### src/rtl/simd_core_controller.sv
// simd_core_controller
// Sequences one SIMD core through fetch, decode, execute, writeback and
// special-load phases until a RETURN instruction completes the kernel.
// Every handshake strobe is decoded from the registered state alone, so no
// input can reach an output through combinational logic.
module simd_core_controller #(
    parameter int PC_WIDTH  = 8,
    parameter int CNT_WIDTH = 16
) (
    input  logic                 clk,
    input  logic                 rst,
    input  logic                 start,
    input  logic [PC_WIDTH-1:0]  start_pc,
    output logic                 imem_req,
    output logic [PC_WIDTH-1:0]  imem_addr,
    input  logic                 imem_valid,
    input  logic [31:0]          imem_data,
    output logic [31:0]          instr,
    input  logic [2:0]           type_instruction,
    output logic                 exec_en,
    output logic                 rf_we,
    output logic                 ld_req,
    input  logic                 ld_done,
    output logic                 busy,
    output logic                 done,
    output logic [PC_WIDTH-1:0]  pc,
    output logic [CNT_WIDTH-1:0] retired
);

    typedef enum logic [2:0] {
        S_IDLE,
        S_FETCH,
        S_DECODE,
        S_EXEC,
        S_WB,
        S_LOAD,
        S_FINISH
    } state_t;

    // Decoder result codes that change control flow; every other code is an
    // ALU/FP operation and takes the EXEC/WB path.
    localparam logic [2:0] T_NOP    = 3'b000;
    localparam logic [2:0] T_LOAD   = 3'b110;
    localparam logic [2:0] T_RETURN = 3'b111;

    localparam logic [PC_WIDTH-1:0]  PC_ONE  = {{(PC_WIDTH-1){1'b0}}, 1'b1};
    localparam logic [CNT_WIDTH-1:0] CNT_ONE = {{(CNT_WIDTH-1){1'b0}}, 1'b1};

    state_t                r_state;
    state_t                w_next_state;
    logic [PC_WIDTH-1:0]   r_pc;
    logic [CNT_WIDTH-1:0]  r_retired;
    logic [31:0]           r_instr;

    logic                  w_launch;      // accept start: load pc, clear counter
    logic                  w_take_instr;  // latch the fetched word
    logic                  w_retire;      // current instruction completes
    logic                  w_advance;     // step pc to the next instruction

    // State register; reset forces IDLE immediately.
    always_ff @(posedge clk or posedge rst) begin
        // NOTE: sequential state uses non-blocking assignments so every
        // register samples pre-edge values, independent of block ordering.
        if (rst) begin
            r_state <= S_IDLE;
        end else begin
            r_state <= w_next_state;
        end
    end

    // Next-state selection and datapath control strobes.
    always_comb begin
        // NOTE: every signal gets a default first, so no path through the
        // case below leaves one unassigned and infers a latch.
        w_next_state = r_state;
        w_launch     = 1'b0;
        w_take_instr = 1'b0;
        w_retire     = 1'b0;
        w_advance    = 1'b0;

        case (r_state)
            S_IDLE: begin
                if (start) begin
                    w_launch     = 1'b1;
                    w_next_state = S_FETCH;
                end
            end
            S_FETCH: begin
                if (imem_valid) begin
                    w_take_instr = 1'b1;
                    w_next_state = S_DECODE;
                end
            end
            S_DECODE: begin
                case (type_instruction)
                    T_NOP: begin
                        w_retire     = 1'b1;
                        w_advance    = 1'b1;
                        w_next_state = S_FETCH;
                    end
                    T_LOAD:   w_next_state = S_LOAD;
                    T_RETURN: w_next_state = S_FINISH;
                    default:  w_next_state = S_EXEC;
                endcase
            end
            S_EXEC: begin
                w_next_state = S_WB;
            end
            S_WB: begin
                w_retire     = 1'b1;
                w_advance    = 1'b1;
                w_next_state = S_FETCH;
            end
            S_LOAD: begin
                if (ld_done) begin
                    w_retire     = 1'b1;
                    w_advance    = 1'b1;
                    w_next_state = S_FETCH;
                end
            end
            S_FINISH: begin
                // RETURN retires but leaves pc pointing at itself.
                w_retire     = 1'b1;
                w_next_state = S_IDLE;
            end
            default: begin
                w_next_state = S_IDLE;
            end
        endcase
    end

    // Program counter, retired-instruction counter and instruction latch.
    always_ff @(posedge clk or posedge rst) begin
        if (rst) begin
            r_pc      <= '0;
            r_retired <= '0;
            r_instr   <= '0;
        end else begin
            if (w_launch) begin
                r_pc      <= start_pc;
                r_retired <= '0;
            end else begin
                if (w_advance) begin
                    r_pc <= r_pc + PC_ONE;
                end
                if (w_retire) begin
                    r_retired <= r_retired + CNT_ONE;
                end
            end
            // The latch only opens in FETCH, keeping the decoder input stable
            // through EXEC, WB and LOAD.
            if (w_take_instr) begin
                r_instr <= imem_data;
            end
        end
    end

    // Outputs decoded purely from registered state.
    assign busy      = (r_state != S_IDLE);
    assign imem_req  = (r_state == S_FETCH);
    assign exec_en   = (r_state == S_EXEC);
    assign rf_we     = (r_state == S_WB);
    assign ld_req    = (r_state == S_LOAD);
    assign done      = (r_state == S_FINISH);
    assign imem_addr = r_pc;
    assign pc        = r_pc;
    assign retired   = r_retired;
    assign instr     = r_instr;

endmodule

### config.mk
export PLATFORM = ihp-sg13g2
export DESIGN_NAME = simd_core_controller
export DESIGN_NICKNAME = d
export VERILOG_FILES = /design/src/rtl/simd_core_controller.sv
export SDC_FILE = /design/constraint.sdc
export NUM_CORES = 1
export LEC_CHECK = 0
export BUFFER_PORTS_ARGS = -buffer_cell sg13g2_buf_2
export CAP_MARGIN = 20
export CORE_ASPECT_RATIO = 0.9
export CORE_MARGIN = 35
export CORE_UTILIZATION = 45
export CTS_CLUSTER_DIAMETER = 60
export DETAILED_ROUTE_END_ITERATION = 12
export PLACE_DENSITY = 0.74
export SLEW_MARGIN = 20
export SYNTH_ARGS = -nofsm -noshare
export SYNTH_HDL_FRONTEND = slang
export SYNTH_SLANG_ARGS = --single-unit
### constraint.sdc
create_clock -name clk -period 4.09 [get_ports clk]
set_clock_uncertainty 0.15 [all_clocks]
set_input_delay 0.6135 -clock clk [delete_from_list [all_inputs] [get_ports clk]]
set_output_delay 0.6135 -clock clk [all_outputs]
set_load 0.02 [all_outputs]
== Yosys cells after proc, flatten, opt, wreduce, memory -nomap -nowiden ==
Cells that the tools add are included.

* Register bits: 59
* Word-level logic and storage cells: 41

* Eq/ne operators: 11
* Reduce and logical (&&, ||, !) cells: 7
* Add/sub/neg operators: 2
* Muxes and demuxes: 17

{| class="wikitable"
|+ Operators with widths
! kind !! count
|-
| $mux 16 || 2
|-
| $pmux 3 s6 || 1
|-
| $add 16x1->16 const B || 1
|-
| $mux 8 || 2
|-
| $eq 3x3->1 const B || 5
|-
| $mux 3 || 3
|-
| $pmux 3 s3 || 1
|-
| $add 8x1->8 const B || 1
|-
| $eq 3x2->1 const B || 2
|-
| $logic_not 3->1 || 2
|-
| $mux 1 || 6
|-
| $pmux 1 s3 || 2
|-
| $ne 2x1->1 const B || 2
|-
| $reduce_bool 2->1 || 2
|-
| $eq 3x1->1 const B || 1
|-
| $reduce_and 3->1 || 1
|-
| $reduce_bool 3->1 || 1
|-
| $ne 2x2->1 const B || 1
|-
| $reduce_or 2->1 || 1
|}

== Depth between registers and ports, before layout ==
* Depth after elaboration: 5
* Mapped depth: 8
* Mapped depth without buffers: 5

== Worst setup path before layout ==
Ideal clock, no wire load.

* Kind: input-to-reg
* Start: input type_instruction[2]
* End: register r_retired[10], in the netlist retired[10]
* Library setup time: 0.124 ns
* Cell stages on the path: 6
* Path slack: 2.496 ns
* Data arrival time: 1.320 ns
* Path buffers: 1
* Cell sequence: nor3_1 > a21o_1 > a21oi_1 > buf_2 > or3_1 > a21oi_1

* Cells in the longest elaborated chain, start to end: 4

{| class="wikitable"
|+ Ends and longest elaborated chain
! item !! RTL line !! text
|-
| start, declared || 19 || <nowiki>input logic [2:0] type_instruction,</nowiki>
|-
| $logic_not 3->1 || 95 || <nowiki>case (type_instruction)</nowiki>
|-
| $mux 1 || 95 ||
|-
| $pmux 1 s3 || 81 || <nowiki>case (r_state)</nowiki>
|-
| $reduce_bool 2->1 (no line) || - ||
|-
| end signal, assigned || 147 || <nowiki>r_retired <= r_retired + CNT_ONE;</nowiki>
|-
| end, declared || 52 || <nowiki>logic [CNT_WIDTH-1:0] r_retired;</nowiki>
|}

No other way between the ends.
A chain may end at the register's enable or synchronous reset.

== Worst setup path in the final report ==
* Start: register r_state[1]
* End: output exec_en

* Cells in the longest elaborated chain, start to end: 1

{| class="wikitable"
|+ Ends and longest elaborated chain
! item !! RTL line !! text
|-
| start, declared || 49 || <nowiki>state_t r_state;</nowiki>
|-
| start signal, assigned || 67 || <nowiki>r_state <= w_next_state;</nowiki>
|-
| $eq 3x2->1 || 161 || <nowiki>assign exec_en = (r_state == S_EXEC);</nowiki>
|-
| end, declared || 20 || <nowiki>output logic exec_en,</nowiki>
|}

No other way between the ends.

==> flow_metrics.tcl <==
set metrics [dict create \
    status "finished with violations" \
    violations "fanout limit" \
    syn_inst 266 \
    synth_seq_cells 59 \
    drv_fanout 1 \
    cp.required_ns 3.33 \
    yosys.area_share.simple 0.129 \
    portBuffers 117 \
    insertion_delay_ns 0.32 \
    worstHoldStart "instr[7]$_DFFE_PP0P_" \
    reg2reg_from "r_state[0]$_DFFE_PP0P_" \
    grt_pass1_vias 2523 \
    synthesis.area_sq_um 5230 \
    hold_path_depth 1 \
    die_h_um 172 \
    num_antenna_cells 0 \
    r2r_cells 6 \
    dp_hpwl_um 10500 \
    finalSetupViolCount 0 \
    max-slew-margin-rel 0.891 \
    period_needed_ns 1.89 \
    p_leak_nw 330 \
    crit_path_start_kind "register" \
    path_delay_family "simple AND/OR/NAND/NOR gates" \
    cts_sinks 59 \
    whs_ns 0.164 \
    setup_tns_ns 0 \
    clockBufferDepth 2 \
    min_path_type "reg2reg" \
    max_cap_violations 0 \
    rows 26 \
    fin_nets 449 \
    cts-htree-levels 4 \
    path_class "reg2out" \
    cts_root_buf "buf_4" \
    cts_inserted_buffers 17 \
    syn2layout_area_growth_pct 25.5 \
    ioPinCount 118 \
    vias 2415 \
    ys_types 28 \
    powerDensity_nw_per_um2 372 \
    rrSetupSlack_ns 2.47 \
    synth_xor_xnor_area_share 0.00555 \
    critPathArrivalTime_ns 1.12 \
    grt_use_total 0.0533 \
    cts_setup_buffers 0 \
    cpPeakStageDelay_ns 0.25 \
    ant_nets 0 \
    synthMuxAreaShare 0.114 \
    p_total_mw 2.45 \
    clock.fmax_mhz 530 \
    slowest_stage "dfrbpq_1" \
    maxSlewViolCount 0 \
    firstDrtPassIters 4 \
    antenna_found_initial 0 \
    fin_cells 404 \
    grt_pass1_wl_um 18300 \
    dp.cells 382 \
    fin_crit_sh 0.461 \
    drt_iter0_markers 113 \
    vias_per_cell 5.98 \
    crit_path_end_kind "output port" \
    tap_cells 0 \
    crit_path_max_fanout 7 \
    worst-path-buf-inv 2 \
    gr-total-overflow 0 \
    tritoncts "done" \
    die_x_um 184 \
    hold_viol_final 0 \
    wl_per_cell_um 31.6 \
    wl_um 12800 \
    avgSynthCellArea_sq_um 19.7 \
    coreArea_sq_um 11100 \
    tightest_slew_ns 0.274 \
    max-vdd-ir-drop_mv 2.25 \
    rsz0062_at_grt "false" \
    drc 0 \
    place.gp.congestion 0.568 \
    grt_max_degree 17 \
    synth_compound_area_frac 0.124 \
    start_util 0.470 \
    drive_gt1_frac 0.356 \
    worst_r2r_endpoint "instr[8]$_DFFE_PP0P_" \
    seq_area_frac_synth 0.552 \
    fill_cells 583 \
    cts_hold_buf 0 \
    clk_pin_slew_ns 0.03 \
    yosysWarnings 1 \
    min_to "instr[7]$_DFFE_PP0P_" \
    syn_nets 314 \
    synth_comb_area_leader "simple AND/OR/NAND/NOR gates" \
    post_cts_resized 0 \
    path_cells "buf_1 > nor2b_1 > and2_1 > buf_2" \
    die_area_sq_um 31700 \
]
[final cells by class]
cell class	instances	area (sq um)	share of cell area
multi-input combinational	169	1950	0.297
inverter	13	70.8	0.0108
sequential	59	2890	0.440
timing repair buffer	141	1240	0.188
clock buffer	17	392	0.0597
clock inverter	5	27.2	0.00414
[stage by stage]
| step | instance area (sq um) | utilization | setup WS (ns) |
|---|---|---|---|
| floorplan | 5230 | - | 2.08 |
| global placement | 6150 | 0.552 | 2.21 |
| detailed placement | 6150 | 0.552 | 2.18 |
| CTS | 6570 | 0.590 | 2.20 |
| global route | 6570 | 0.590 | 2.12 |
| finish | 6570 | 0.590 | 2.20 |
[report_power, final]
part | switching [mW] | internal (mW)
logic | 0.444 | 0.346
registers | 0.101 | 1.09
clock network | 0.166 | 0.297
total | 0.711 | 1.73
[cells by family (layout without fill, tap and decap cells)]
logic type                Yosys count  after routing
muxes                              33             33
and+or+nand+nor                    66             66
AOI/OAI and AO/OA                  68             68
xor gates and xnor gates            2              2
buffers and inverters              38            176
DFF                                59             59
[metal layers]
metal | routed length [um] | vias to the layer above | global-route usage
Metal1 | - | 1252 | -
Metal2 | 6340 | 1103 | 0.122
Metal3 | 6210 | 60 | 0.0942
Metal4 | 198 | 0 | 0
Metal5 | 0 | - | 0
[worst max-delay path by stage]
stage	start	end	slack [ns]	depth (start not counted)
final	r_state[1]$_DFFE_PP0P_	exec_en	2.20	4
after global routing	r_state[1]$_DFFE_PP0P_	exec_en	2.12	4
after CTS	r_state[1]$_DFFE_PP0P_	exec_en	2.20	4
after detailed placement	type_instruction[2]	retired[2]$_DFFE_PP0P_	2.18	7
after global placement	type_instruction[2]	retired[2]$_DFFE_PP0P_	2.21	7
after floorplan	rst	imem_addr[0]$_DFFE_PP0P_	2.08	1
[cells in the final DEF (no fill, tap or decap)]
cell,n
and2_1,6
nor3_1,5
xnor2_1,1
buf_4,1
and3_1,1
nand2_1,8
mux2_1,33
dfrbpq_1,59
a22oi_1,6
or2_1,2
xor2_1,1
buf_1,24
or3_2,9
inv_1,18
o21ai_1,30
and4_1,2
buf_2,117
nand2b_1,3
nor2b_1,3
nor3_2,1
nor2_1,5
a21o_1,6
nand4_1,6
or3_1,5
a21oi_1,26
nand3_1,10
buf_8,16
[sequential cells by signal, summed over array words and instances (netlist names)]
name,flops
r_state,3
retired,16
instr,32
imem_addr,8
[Yosys cell counts, drive strengths merged]
library cell / instances / area, sq um
a21o: 6 / 76.2
o21ai: 30 / 272
nand4: 6 / 65.3
and2: 6 / 54.4
nor3: 6 / 61.7
nand2b: 3 / 27.2
nand3: 10 / 90.7
nor2b: 3 / 27.2
a21oi: 26 / 236
and3: 1 / 12.7
xnor2: 1 / 14.5
and4: 2 / 29.0
buf: 25 / 321
inv: 13 / 70.8
dfrbpq: 59 / 2890
xor2: 1 / 14.5
a22oi: 6 / 65.1
or2: 2 / 18.1
mux2: 33 / 599
nor2: 5 / 36.3
nand2: 8 / 58.1
or3: 14 / 194
Note: power is estimated with default switching activity, not from simulation.
